**config.mk**
```make
export PLATFORM = asap7
export DESIGN_NAME = mux_stream_rr
export DESIGN_NICKNAME = d
export VERILOG_FILES = /design/src/rtl/mux_stream_rr.sv
export SDC_FILE = /design/constraint.sdc
export NUM_CORES = 1
export LEC_CHECK = 0
export BUFFER_PORTS_ARGS = -buffer_cell BUFx2_ASAP7_75t_R
export CORE_ASPECT_RATIO = 1.25
export CORE_MARGIN = 1.2
export CORE_UTILIZATION = 51
export CORNER = TC
export CTS_CLUSTER_SIZE = 12
export DETAILED_ROUTE_END_ITERATION = 12
export PLACE_DENSITY = 0.8
export SYNTH_ARGS = -nofsm -noshare
export SYNTH_HDL_FRONTEND = slang
export SYNTH_SLANG_ARGS = --single-unit
```
**constraint.sdc**
```tcl
# times in ps, capacitances in fF
create_clock -name clk -period 2080 [get_ports clk]
set_input_delay 312 -clock clk [delete_from_list [all_inputs] [get_ports clk]]
set_output_delay 312 -clock clk [all_outputs]
set_load 2 [all_outputs]
```
**src/rtl/mux_stream_rr.sv**
```systemverilog
// N-channel registered stream multiplexer with valid/ready handshakes and a
// runtime-selectable arbitration mode (fixed select, fixed priority, round-robin).
module mux_stream_rr #(
    parameter int N_CH   = 16,
    parameter int DATA_W = 8,
    parameter int SEL_W  = $clog2(N_CH)
) (
    input  logic                     clk,
    input  logic                     rst_n,
    input  logic [1:0]               mode,
    input  logic [SEL_W-1:0]         sel,
    input  logic [N_CH*DATA_W-1:0]   in_data,
    input  logic [N_CH-1:0]          in_valid,
    output logic [N_CH-1:0]          in_ready,
    output logic [DATA_W-1:0]        out_data,
    output logic [SEL_W-1:0]         out_ch,
    output logic                     out_valid,
    input  logic                     out_ready
);

    logic [SEL_W-1:0]  last_grant_r;
    logic [SEL_W-1:0]  grant_s;
    logic              grant_vld_s;
    logic              load_en_s;
    logic [DATA_W-1:0] grant_data_s;
    int                best_dist_s;
    int                dist_s;
    logic              take_s;

    assign load_en_s = !out_valid || out_ready;

    // Grant selection; round-robin picks the valid channel at the smallest
    // forward distance from last_grant (last_grant itself is distance N_CH).
    always_comb begin
        grant_s     = '0;
        grant_vld_s = 1'b0;
        best_dist_s = N_CH + 1;
        dist_s      = 0;
        take_s      = 1'b0;
        case (mode)
            2'd1: begin
                for (int i = N_CH - 1; i >= 0; i--) begin
                    grant_s     = in_valid[i] ? SEL_W'(i) : grant_s;
                    grant_vld_s = grant_vld_s | in_valid[i];
                end
            end
            2'd2: begin
                for (int i = 0; i < N_CH; i++) begin
                    dist_s      = (i > int'(last_grant_r)) ? (i - int'(last_grant_r))
                                                           : (i - int'(last_grant_r) + N_CH);
                    take_s      = in_valid[i] && (dist_s < best_dist_s);
                    best_dist_s = take_s ? dist_s : best_dist_s;
                    grant_s     = take_s ? SEL_W'(i) : grant_s;
                    grant_vld_s = grant_vld_s | in_valid[i];
                end
            end
            default: begin
                // Only indices below N_CH are compared, so an out-of-range sel never grants.
                for (int i = 0; i < N_CH; i++) begin
                    take_s      = (sel == SEL_W'(i)) && in_valid[i];
                    grant_s     = take_s ? SEL_W'(i) : grant_s;
                    grant_vld_s = grant_vld_s | take_s;
                end
            end
        endcase
    end

    // Data mux and per-channel ready; ready is held low while in reset.
    always_comb begin
        grant_data_s = '0;
        in_ready     = '0;
        for (int i = 0; i < N_CH; i++) begin
            grant_data_s = (grant_s == SEL_W'(i)) ? in_data[i*DATA_W +: DATA_W] : grant_data_s;
            in_ready[i]  = rst_n && load_en_s && grant_vld_s && (grant_s == SEL_W'(i));
        end
    end

    // Output register stage and round-robin pointer.
    always_ff @(posedge clk or negedge rst_n) begin
        if (!rst_n) begin
            out_valid    <= 1'b0;
            out_data     <= '0;
            out_ch       <= '0;
            last_grant_r <= SEL_W'(N_CH - 1);
        end else if (load_en_s) begin
            out_valid <= grant_vld_s;
            if (grant_vld_s) begin
                out_data     <= grant_data_s;
                out_ch       <= grant_s;
                last_grant_r <= grant_s;
            end
        end
    end

endmodule

```
# [Word level (Yosys, flattened, before mapping)]
# Index checks and enable logic that the tools add are counted.
[word_totals] input_bits=153 regBits=17 ram_bits=0 mem_bits_ro=0 output_inout_bits=29 latchBits=0 n_memories=0
[classes] n_shift=0 order_cmp=31 reduce_logical=55 bitwise=45 eq_ne=32 add_sub_neg=32 mul=0 mux=94 n_div=0
[ops] operator="$mux 32" count=30
[ops] operator="$lt 32x32->1" count=15
[ops] operator="$mux 4" count=32
[ops] operator="$mux 8" count=16
[ops] operator="$add 5x6->7 const B" count=16
[ops] operator="$eq 4x4->1 const B" count=16
[ops] operator="$logic_and 1x1->1" count=50
[ops] operator="$or 1x1->1" count=45
[ops] operator="$sub 4x4->5 const A" count=8
[ops] operator="$eq 4x3->1 const B" count=8
[ops] operator="$gt 4x4->1 const A" count=8
[ops] operator="$mux 3" count=8
[ops] operator="$sub 3x4->5 const A" count=4
[ops] operator="$eq 4x2->1 const B" count=4
[ops] operator="$gt 3x4->1 const A" count=4
[ops] operator="$sub 1x4->5 const A" count=2
[ops] operator="$sub 2x4->5 const A" count=2
[ops] operator="$eq 4x1->1 const B" count=2
[ops] operator="$gt 2x4->1 const A" count=2
[ops] operator="$logic_not 4->1" count=2
[ops] operator="$mux 2" count=4
[ops] operator="$pmux 4 s2" count=1
[ops] operator="$lt 7x6->1 const B" count=1
[ops] operator="$gt 1x4->1 const A" count=1
[ops] operator="7 further kinds" count=8

# [Depth between registers and ports, before layout]
# Gate-level depths: netlist (run 1).
[depth] depth_word=68 ltp_mapped=56 ltp_nobuf=48

# [Least setup slack after synthesis (run 1)]
# Ideal clock, no wire load.
[synth_timing] kind="input-to-output" startpoint="input in_valid[1]" endpoint="output in_ready[5]" slack_ps=-224.5 cell_stages=51 path_buffers=5 required_ps=1768.0 arrival_ps=1992.5 path_cell_list="BUFx3 -> OR2x2 -> AND4x1 -> AO211x2 -> AO31x2 -> AND3x1 -> NOR3x1 -> OA33x2 -> AO211x2 -> OA31x2 -> OA211x2 -> OA211x2 -> OR4x1 -> OAI21x1 -> AOI211x1 -> OR4x1 -> AO21x2 -> OA211x2 -> (+15 left out) -> AO32x1 -> AO221x1 -> OA211x2 -> OR3x1 -> AO32x1 -> AND4x1 -> OR4x1 -> OA211x2 -> AO211x2 -> OA211x2 -> OA211x2 -> AO21x1 -> OAI21x1 -> BUFx3 -> AND3x1 -> BUFx3 -> BUFx3 -> AND2x2"
[synth_between] elab_chain_len=47 word_cells_on_any_way=113 cone_classes="14 x order compare; 1 x eq/ne; 48 x mux; 32 x bitwise; 18 x reduce/logical"
[synth_lines] element="start, declared" line_no="13" text="input logic [N_CH-1:0] in_valid,"
[synth_lines] element="$logic_and 1x1->1" line_no="51" text="take_s = in_valid[i] && (dist_s < best_dist_s);"
[synth_lines] element="$mux 32" line_no="52" text="best_dist_s = take_s ? dist_s : best_dist_s;"
[synth_lines] element="$lt 32x32->1" line_no="51"
[synth_lines] element="$logic_and 1x1->1" line_no="51"
[synth_lines] element="$mux 32" line_no="52"
[synth_lines] element="$lt 32x32->1" line_no="51"
[synth_lines] element="$logic_and 1x1->1" line_no="51"
[synth_lines] element="$mux 32" line_no="52"
[synth_lines] element="(+31 left out)"
[synth_lines] element="$logic_and 1x1->1" line_no="51"
[synth_lines] element="$mux 32" line_no="52"
[synth_lines] element="$lt 32x32->1" line_no="51"
[synth_lines] element="$logic_and 1x1->1" line_no="51"
[synth_lines] element="$mux 4" line_no="53" text="grant_s = take_s ? SEL_W'(i) : grant_s;"
[synth_lines] element="$pmux 4 s2" line_no="40" text="case (mode)"
[synth_lines] element="$eq 4x3->1" line_no="74" text="in_ready[i] = rst_n && load_en_s && grant_vld_s && (grant_s == SEL_W'(i));"
[synth_lines] element="$logic_and 1x1->1 *" line_no="74"
[synth_lines] element="end, declared" line_no="14" text="output logic [N_CH-1:0] in_ready,"
# Every way passes the cells marked *; elsewhere a longest branch is shown, timed or not.

# [Worst setup path in the final report (run 1)]
[layout_timing] startpoint="input in_valid[0]" endpoint="output in_ready[5]"
[layout_between] elab_chain_len=50 word_cells_on_any_way=99 cone_classes="15 x order compare; 1 x eq/ne; 33 x mux; 31 x bitwise; 19 x reduce/logical"
[layout_lines] element="$logic_and 1x1->1" line_no="51"
[layout_lines] element="$mux 32" line_no="52"
[layout_lines] element="$lt 32x32->1" line_no="51"
[layout_lines] element="$logic_and 1x1->1" line_no="51"
[layout_lines] element="$mux 32" line_no="52"
[layout_lines] element="$lt 32x32->1" line_no="51"
[layout_lines] element="$logic_and 1x1->1" line_no="51"
[layout_lines] element="$mux 32" line_no="52"
[layout_lines] element="(+34 left out)"
[layout_lines] element="$logic_and 1x1->1" line_no="51"
[layout_lines] element="$mux 32" line_no="52"
[layout_lines] element="$lt 32x32->1" line_no="51"
[layout_lines] element="$logic_and 1x1->1" line_no="51"
[layout_lines] element="$mux 4" line_no="53"
[layout_lines] element="$pmux 4 s2" line_no="40"
[layout_lines] element="$eq 4x3->1" line_no="74"
[layout_lines] element="$logic_and 1x1->1 *" line_no="74"
# Marked as above.

==> out/qor.csv, run 1 <==
stage,metric,value,unit
timing,rsz0062_at_grt,yes,
worst_setup_path,required,1768,ps
final_layout,instances_no_fill,1328,
drt,wl,3370,um
placement,dpl_cell_area,123,um^2
synth,synthFlopType,DFFASRHQNx1,
worst_setup_path,critPathLaunch,in_valid[0],
min_path,whs_endpoint,out_ch[3],
clock_tree,cts_tree,built,
final_layout,final_common_cell,BUFx3,
min_path,hp-start,out_ch[3],
synth,syn_inst,907,
clock_tree,clockRootBuffer,BUFx4,
drt,dr_wl_m4,476,um
worst_setup_path,rr_endpoint,out_data[7],
final_layout,syn_to_final_growth,31.4,%
min_path,hold_path_class,reg2reg,
synth,syn_avg_cell_area,0.107,um^2
drt,postRouteAntennaNets,0,
floorplanning,num_rows,56,
worst_setup_path,arrival,1940,ps
worst_setup_path,critPathKind,in2out,
worst_setup_path,reg2reg_slack,182,ps
timing,slew_headroom,52.1,%
placement,dp_hpwl,2770,um
worst_setup_path,r2r_start,last_grant_r[1],
floorplanning,die_y,17.8,um
final_layout,drive_gt1_share,51.4,%
clock_tree,cts.reportedPaths.clkPinSlew,23,ps
worst_setup_path,slowest_stage,OR4x1,
synth,yosys_warnings,1,
floorplanning,core_area,185,um^2
placement,io_buffers,181,
drt,drt-m2-wl,910,um
timing,whs,58.4,ps
floorplanning,io-pin-count,182,
worst_setup_path,crit_top_cell,OA211x2,
clock_tree,cts.htree.levels,1,
worst_setup_path,cp-end-kind,output port,
timing,tightest_slew,153,ps
worst_setup_path,crit_family,compound AO/OA/AOI/OAI gates,
drt,avgRoutedWirePerCell,2.54,um
drt,num_vias,10841,
timing,finalClockSkew,2.40,ps
timing,period_share,108,%
timing,fin_ws,-172,ps
floorplanning,dieArea,263,um^2
floorplanning,start_util,52.4,%
timing,fmax,0.444,GHz
worst_setup_path,worstSetupStartpointType,input port,
drt,dr_wl_m3,1790,um
placement,place_ws,-201,ps
worst_setup_path,worst-path-buf-inv,4,
run_status,status,finished with violations,
timing,setup_viol,16,
placement,gp_congestion,0.646,
synth,yosysSeqAreaShare,6.63,%
worst_setup_path,rr_worst_depth,52,
clock_tree,clkLatencyLatePin,53,ps
timing,final_max_slew_viol_count,0,
clock_tree,clk_path_buf_depth,2,
global_route,grt_overflow,0,
min_path,whs_path_depth,1,
run_status,violations,negative setup slack,
synth,async_reset_ff_share,100,%
final_layout,stdcell_area,128,um^2
synth,synth-seq-cells,17,
global_route,grt_max_degree,34,
worst_setup_path,critPathMaxFanout,7,
clock_tree,numCtsBuffers,3,
synth,post_synth_num_cell_types,46,
synth,syn_area,97.2,um^2
placement,placed_cells,1296,
global_route,grt_usage,14.8,%
run,cap_violations,0,
timing,period_minus_slack,2252,ps
global_route,grt_pass1_vias,9912,
worst_setup_path,cp_slowest_stage_delay,52,ps
clock_tree,cts.sinks,17,
drt,dr.pass1.iters,4,
drt,routed_via_density,8.16,
final_layout,diodes,0,
floorplanning,die_w,14.7,um
final_layout,finalNetCount,1370,
clock_tree,ctsHoldBuffers,0,
timing,hold_viol,0,
final_layout,final_cell_mix,"168 x BUFx3, 166 x BUFx2, 82 x INVx1, 80 x AO21x1, 70 x AND3x1",
global_route,grt_pass1_wl,5010,um
drt,drc_errors,0,
drt,drt_first_iter_violations,274,
==> layer usage <==
layer	track usage (%)	vias to the layer above
M5	4.87	4
M1	-	4062
M4	3.27	149
M7	0	-
M2	27.9	5633
M6	0	2
M3	34.6	991
==> worst max-delay path by stage <==
| stage | depth (start not counted) | slack (ps) | to |
|---|---|---|---|
| after floorplan | 52 | -182 | in_ready[5] |
| after global placement | 48 | -181 | in_ready[5] |
| after detailed placement | 48 | -201 | in_ready[5] |
| after CTS | 49 | -162 | in_ready[1] |
| after global routing | 49 | -202 | in_ready[5] |
| final | 49 | -172 | in_ready[5] |
==> Yosys cell counts (11+ instances only) <==
library cell   n  area (um^2)
AOI21x1       33         3.85
BUFx3         13         1.14
AO21x1        85         7.44
OA21x2        65         6.63
AND2x2        67         5.86
OR2x2         19         1.66
BUFx2         44         3.21
AOI22x1       11         1.60
AND4x1        50         5.10
OA31x2        15         3.28
NAND2x1       54         4.72
AOI211x1      16         2.80
AO32x1        13         1.52
OR4x1         27         2.76
OAI21x1       23         2.68
DFFASRHQNx1   17         6.44
AND3x1        79         6.91
NOR2x1        19         1.66
AO221x1       20         2.92
INVx1         82         3.59
OA211x2       33         3.85
OR3x1         31         2.71
==> per-stage QoR <==
| step | setup TNS [ps] | util, % |
|---|---|---|
| floorplan | -2652 | - |
| global placement | -2801 | 66.3 |
| detailed placement | -3165 | 66.3 |
| CTS | -2442 | 68.4 |
| global route | -3106 | 68.9 |
| finish | -2601 | 68.9 |
==> kinds of logic after synthesis <==
| kind of cell | share of synthesized area, % |
|---|---|
| adders and majority gates | 0.270 |
| DFF | 6.63 |
| other | 0.0450 |
| and+or+nand+nor | 36.2 |
| buffers and inverters | 8.85 |
| AOI/OAI and AO/OA | 46.5 |
| xor gates and xnor gates | 1.49 |
==> state kept, by name (all words and copies together), names as in the netlist <==
| name | count |
|---|---|
| out_valid | 1 |
| last_grant_r | 4 |
| out_data | 8 |
| out_ch | 4 |
==> area by class of cell <==
type,count,area [um^2]
multi-input cells,744,83.7
fillers,948,57.6
repair buffers,350,29.4
flip-flops and latches,17,6.44
inverters,84,3.72
well taps,112,3.27
tie cells,17,0.744
clock buffers,4,0.510
==> timing repair <==
action                     4_1_cts  5_1_grt
pin swaps                       50       33
cloned                           0        0
setup endpoints to repair       16       16
setup buffers                   21        7
resized for setup               40        7
Power of run 1 is not shown: default switching activity piles up to over one toggle a cycle in this logic, so the estimate is an artifact.
==> run 2: changes to the inputs <==
--- a/config.mk
+++ b/config.mk
@@ -8,11 +8,11 @@
 export BUFFER_PORTS_ARGS = -buffer_cell BUFx2_ASAP7_75t_R
 export CORE_ASPECT_RATIO = 1.25
 export CORE_MARGIN = 1.2
-export CORE_UTILIZATION = 51
+export CORE_UTILIZATION = 30
 export CORNER = TC
+export CTS_BUF_LIST = BUFx16f_ASAP7_75t_R
 export CTS_CLUSTER_SIZE = 12
 export DETAILED_ROUTE_END_ITERATION = 12
-export PLACE_DENSITY = 0.8
 export SYNTH_ARGS = -nofsm -noshare
 export SYNTH_HDL_FRONTEND = slang
 export SYNTH_SLANG_ARGS = --single-unit
==> run 2 against run 1 <==
  * The flow still finishes with violations (negative setup slack)
  * Largest cell class unchanged
  * Via count down 3.0%
  * Core utilization decreased by 28 points
  * Sequential share of layout area hardly changed
  * Fmax increased by 0.59%
  * Flip-flop and latch count did not move
  * Routed wire length increased by 1.3%
  * Critical path depth is 1 higher
  * First-iteration DRC count is 4.7% higher
  * Global-route usage fell by 5.3 points
==> out/qor.csv, run 2 (synthesized netlist as in run 1, its figures left out) <==
stage,metric,value,unit,change
global_route,grt_overflow,0,,unchanged
worst_setup_path,crit_top_cell,OA211x2,,unchanged
timing,hold_viol,0,,unchanged
placement,gp_congestion,0.635,,was 0.646
drt,drt_first_iter_violations,287,,was 274
timing,period_share,108,%,about the same
floorplanning,num_rows,73,,was 56
placement,dpl_cell_area,124,um^2,was 123 um^2
final_layout,largest_reg_flops,8,,unchanged
run,cap_violations,0,,unchanged
floorplanning,start_util,30.7,%,was 52.4%
timing,whs,59.0,ps,was 58.4 ps
placement,io_buffers,181,,unchanged
drt,avgRoutedWirePerCell,2.53,um,was 2.54 um
clock_tree,clkLatencyLatePin,38,ps,was 53 ps
timing,setup_viol,16,,unchanged
timing,finalClockSkew,2.39,ps,was 2.40 ps
clock_tree,cts.htree.levels,1,,unchanged
final_layout,diodes,0,,unchanged
final_layout,syn_to_final_growth,31.9,%,was 31.4%
placement,placed_cells,1332,,was 1296
timing,fin_ws,-158,ps,was -172 ps
timing,rsz0062_at_grt,yes,,unchanged
clock_tree,clockRootBuffer,BUFx16f,,was BUFx4
drt,drc_errors,0,,unchanged
floorplanning,io-pin-count,182,,unchanged
final_layout,drive_gt1_share,50.7,%,was 51.4%
min_path,hp-start,out_ch[0],,was out_ch[3]
final_layout,finalNetCount,1359,,was 1370
clock_tree,cts.reportedPaths.clkPinSlew,11,ps,was 23 ps
worst_setup_path,crit_family,compound AO/OA/AOI/OAI gates,,unchanged
drt,wl,3420,um,was 3370 um
clock_tree,cts_tree,built,,unchanged
run_status,status,finished with violations,,unchanged
worst_setup_path,critPathMaxFanout,6,,was 7
final_layout,top_regs,"out_data (8), last_grant_r (4), out_ch (4)",,unchanged
worst_setup_path,r2r_start,last_grant_r[2],,was last_grant_r[1]
worst_setup_path,rr_worst_depth,53,,was 52
run_status,violations,negative setup slack,,unchanged
worst_setup_path,required,1768,ps,about the same
drt,num_vias,10511,,was 10841
worst_setup_path,worst-path-buf-inv,5,,was 4
timing,final_max_slew_viol_count,0,,unchanged
min_path,whs_path_depth,1,,unchanged
drt,postRouteAntennaNets,0,,unchanged
clock_tree,numCtsBuffers,3,,unchanged
clock_tree,clk_path_buf_depth,2,,unchanged
timing,fmax,0.447,GHz,was 0.444 GHz
final_layout,stdcell_area,128,um^2,about the same
worst_setup_path,worstSetupStartpointType,input port,,unchanged
floorplanning,dieArea,417,um^2,was 263 um^2
final_layout,fill_cells,1665,,was 948
clock_tree,cts.sinks,17,,unchanged
clock_tree,ctsHoldBuffers,0,,unchanged
worst_setup_path,critPathKind,in2out,,unchanged
timing,tightest_slew,156,ps,was 153 ps
global_route,grt_pass1_vias,9607,,was 9912
timing,slew_headroom,51.1,%,was 52.1%
drt,routed_via_density,7.78,,was 8.16
floorplanning,die_w,18.5,um,was 14.7 um
placement,dp_hpwl,2870,um,was 2770 um
timing,period_minus_slack,2238,ps,was 2252 ps
placement,place_ws,-181,ps,was -201 ps
worst_setup_path,cp-end-kind,output port,,unchanged
worst_setup_path,critPathLaunch,in_valid[0],,unchanged
global_route,grt_pass1_wl,5140,um,was 5010 um
final_layout,final_cell_mix,"165 x BUFx2, 158 x BUFx3, 82 x INVx1, 82 x AO21x1, 71 x AND3x1",,"was 168 x BUFx3, 166 x BUFx2, 82 x INVx1, 80 x AO21x1, 70 x AND3x1"
min_path,hold_path_class,reg2reg,,unchanged
worst_setup_path,rr_endpoint,out_data[6],,was out_data[7]
floorplanning,die_y,22.5,um,was 17.8 um
global_route,grt_max_degree,27,,was 34
worst_setup_path,arrival,1926,ps,was 1940 ps
global_route,grt_usage,9.44,%,was 14.8%
drt,dr.pass1.iters,4,,unchanged
worst_setup_path,slowest_stage,OR4x1,,unchanged
final_layout,final_common_cell,BUFx2,,was BUFx3
min_path,whs_endpoint,out_ch[0],,was out_ch[3]
worst_setup_path,reg2reg_slack,185,ps,was 182 ps
final_layout,top_register,out_data,,unchanged
final_layout,instances_no_fill,1351,,was 1328
worst_setup_path,cp_slowest_stage_delay,53,ps,was 52 ps
floorplanning,core_area,316,um^2,was 185 um^2
==> run 2: layer usage <==
| metal | part of all wire, % | GRT usage [%] | vias up | wire (um) |
|---|---|---|---|---|
| M6 | 0 | 0 | 0 | 0 |
| M7 | 0 | 0 | - | 0 |
| M4 | 10 | 2.03 | 114 | 358 |
| M5 | 3.3 | 1.86 | 0 | 113 |
| M3 | 52 | 21.2 | 711 | 1760 |
| M2 | 35 | 20.1 | 5646 | 1180 |
| M1 | - | - | 4040 | - |
==> run 2: timing repair <==
| action | in CTS | in global routing |
|---|---|---|
| resized for setup | 40 | 2 |
| endpoints found under the setup margin | 16 | 16 |
| pin swaps | 47 | 10 |
| setup buffers | 10 | 5 |
| hold endpoints to repair | 0 | 0 |
==> run 2: worst max-delay path by stage <==
stage	end	slack, ps	depth (start not counted)
floorplan	in_ready[5]	-182	52
global placement	in_ready[6]	-171	51
detailed placement	in_ready[6]	-181	49
CTS	in_ready[5]	-149	50
global route	in_ready[5]	-197	50
finish	in_ready[13]	-158	50
==> run 2: through the flow <==
| step | TNS (ps) | util (%) |
|---|---|---|
| floorplan | -2652 | - |
| global placement | -2678 | 39.3 |
| detailed placement | -2832 | 39.3 |
| CTS | -2301 | 40.4 |
| global route | -3096 | 40.5 |
| finish | -2487 | 40.5 |
==> run 2: worst register-to-register path, delay by kind of cell, from the launching register on <==
family,cells,stage delay [ps]
AOI/OAI and AO/OA,33,1079
DFF,1,93
xor gates and xnor gates,1,52
buffers and inverters,6,168
and+or+nand+nor,13,496
==> run 2: layout make-up <==
type | instances | area, um^2 | share of cell area, %
Clock buffer | 3 | 0.962 | 0.751
Tap cell | 146 | 4.26 | 3.32
Tie cell | 17 | 0.744 | 0.580
Inverter | 84 | 3.72 | 2.90
Timing Repair Buffer | 339 | 28.4 | 22.2
Sequential cell | 17 | 6.44 | 5.03
Clock inverter | 1 | 0.0583 | 0.0455
Multi-Input combinational cell | 744 | 83.6 | 65.2
Power of run 2 is left out for the same reason.
==> run 3: changes to the inputs <==
--- a/config.mk
+++ b/config.mk
@@ -5,7 +5,7 @@
 export SDC_FILE = /design/constraint.sdc
 export NUM_CORES = 1
 export LEC_CHECK = 0
-export BUFFER_PORTS_ARGS = -buffer_cell BUFx2_ASAP7_75t_R
+export BUFFER_PORTS_ARGS = -buffer_cell BUFx4_ASAP7_75t_R
 export CORE_ASPECT_RATIO = 1.25
 export CORE_MARGIN = 1.2
 export CORE_UTILIZATION = 30
==> run 3 against run 2 <==
  * The flow still finishes with violations (negative setup slack)
  * Worst hold slack worse by 0.94 ps
  * Clock skew is 0.53 ps lower
  * Count of clock-buffer cells in the layout stayed put
  * Largest cell class unchanged
  * Routed wire length is 3.4% higher
  * Fmax is 0.55% lower
  * Register-to-register slack better by 7 ps
  * Sequential share of layout area is 0.23 points lower
  * Critical path depth is 1 higher
==> out/qor.csv, run 3 (synthesized netlist as in run 1, its figures left out) <==
stage,metric,value,unit,change
run_status,status,finished with violations,,unchanged
run_status,violations,negative setup slack,,unchanged
final_layout,largest_reg_flops,8,,unchanged
worst_setup_path,critPathKind,in2out,,unchanged
drt,dr_wl_m4,388,um,was 358 um
run,cap_violations,0,,unchanged
final_layout,syn_to_final_growth,38.3,%,was 31.9%
global_route,grt_pass1_vias,9549,,was 9607
timing,final_max_slew_viol_count,0,,unchanged
floorplanning,io-pin-count,182,,unchanged
drt,routed_via_density,7.74,,was 7.78
final_layout,top_register,out_data,,unchanged
worst_setup_path,worstSetupStartpointType,input port,,unchanged
worst_setup_path,crit_top_cell,OA211x2,,unchanged
worst_setup_path,r2r_start,last_grant_r[1],,was last_grant_r[2]
worst_setup_path,crit_family,compound AO/OA/AOI/OAI gates,,unchanged
placement,dp_hpwl,2940,um,was 2870 um
min_path,hp-start,out_ch[1],,was out_ch[0]
drt,dr.pass1.iters,4,,unchanged
drt,drt-m2-wl,1210,um,was 1180 um
floorplanning,dieArea,417,um^2,unchanged
final_layout,top_regs,"out_data (8), last_grant_r (4), out_ch (4)",,unchanged
global_route,grt_overflow,0,,unchanged
worst_setup_path,critPathMaxFanout,6,,unchanged
timing,finalClockSkew,1.86,ps,was 2.39 ps
clock_tree,clkLatencyLatePin,37,ps,was 38 ps
clock_tree,numCtsBuffers,3,,unchanged
global_route,grt_max_degree,36,,was 27
timing,hold_viol,0,,unchanged
worst_setup_path,cp-end-kind,output port,,unchanged
worst_setup_path,arrival,1939,ps,was 1926 ps
final_layout,drive_gt1_share,50.8,%,was 50.7%
worst_setup_path,slowest_stage,OR4x1,,unchanged
final_layout,stdcell_area,134,um^2,was 128 um^2
drt,postRouteAntennaNets,0,,unchanged
placement,io_buffers,181,,unchanged
worst_setup_path,worst-path-buf-inv,5,,unchanged
final_layout,finalNetCount,1370,,was 1359
floorplanning,start_util,30.7,%,unchanged
timing,period_share,108,%,about the same
timing,setup_viol,16,,unchanged
clock_tree,cts.sinks,17,,unchanged
worst_setup_path,required,1768,ps,about the same
drt,drt_first_iter_violations,335,,was 287
global_route,grt_usage,9.82,%,was 9.44%
timing,slew_headroom,52.8,%,was 51.1%
floorplanning,die_w,18.5,um,unchanged
timing,fmax,0.444,GHz,was 0.447 GHz
min_path,hold_path_class,reg2reg,,unchanged
final_layout,instances_no_fill,1362,,was 1351
placement,gp_congestion,0.631,,was 0.635
drt,wl,3530,um,was 3420 um
clock_tree,cts_tree,built,,unchanged
drt,top_layer,M5,,unchanged
timing,period_minus_slack,2251,ps,was 2238 ps
placement,dpl_cell_area,130,um^2,was 124 um^2
timing,fin_ws,-171,ps,was -158 ps
clock_tree,clk_path_buf_depth,2,,unchanged
final_layout,diodes,0,,unchanged
final_layout,final_common_cell,BUFx4,,was BUFx2
drt,num_vias,10547,,was 10511
final_layout,final_cell_mix,"163 x BUFx4, 161 x BUFx3, 84 x AO21x1, 82 x INVx1, 71 x AND3x1",,"was 165 x BUFx2, 158 x BUFx3, 82 x INVx1, 82 x AO21x1, 71 x AND3x1"
drt,dr_wl_m3,1810,um,was 1760 um
timing,tightest_slew,151,ps,was 156 ps
worst_setup_path,critPathLaunch,in_valid[1],,was in_valid[0]
clock_tree,cts.reportedPaths.clkPinSlew,10,ps,was 11 ps
placement,place_ws,-195,ps,was -181 ps
clock_tree,clockRootBuffer,BUFx16f,,unchanged
placement,placed_cells,1334,,was 1332
timing,rsz0062_at_grt,yes,,unchanged
floorplanning,die_y,22.5,um,unchanged
global_route,grt_pass1_wl,5290,um,was 5140 um
clock_tree,cts.htree.levels,1,,unchanged
floorplanning,num_rows,73,,unchanged
drt,avgRoutedWirePerCell,2.59,um,was 2.53 um
final_layout,fill_cells,1650,,was 1665
drt,drc_errors,0,,unchanged
floorplanning,core_area,316,um^2,unchanged
worst_setup_path,cp_slowest_stage_delay,52,ps,was 53 ps
==> run 3: worst paths after layout <==
path / endpoint / slack, ps / cells past startpoint
hold / removal: out_ch[1] / 58 / 1
max in group asynchronous: last_grant_r[0] / 1762 / 1
setup reg to reg: out_data[1] / 193 / 56
min in group asynchronous: out_data[1] / 285 / 1
hold reg to reg: out_ch[1] / 58 / 1
setup / recovery: in_ready[5] / -171 / 51
==> run 3: stage by stage <==
step / setup TNS [ps] / hold slack, ps / utilization (%)
2_1_floorplan: -2652 / 56.1 / -
3_3_place_gp: -2828 / 58.2 / 41.0
3_5_place_dp: -3056 / 58.4 / 41.0
4_1_cts: -2509 / 58.4 / 42.4
5_1_grt: -3255 / 60.7 / 42.5
6_report: -2641 / 58.0 / 42.5
==> run 3: final cells by class <==
type                    instances  area (um^2)  area share (%)
clock buffers                   3        0.962           0.716
clock inverters                 1       0.0583          0.0434
inverters                      84         3.72            2.77
flip-flops and latches         17         6.44            4.79
tie cells                      17        0.744           0.553
repair buffers                349         34.5            25.7
multi-input cells             745         83.7            62.3
well taps                     146         4.26            3.17
==> run 3: repair_timing <==
action	CTS	global route
pin swaps	53	20
gates cloned	1	0
setup buffers	22	1
gates resized for setup	40	5
hold buffers	0	0
endpoints found under the setup margin	16	24
==> run 3: layer usage <==
layer	global-route usage, %	up-vias
M7	0	-
M6	0	0
M5	2.08	0
M4	2.85	114
M3	21.7	711
M2	20.5	5656
M1	-	4066
Power of run 3 is left out for the same reason.
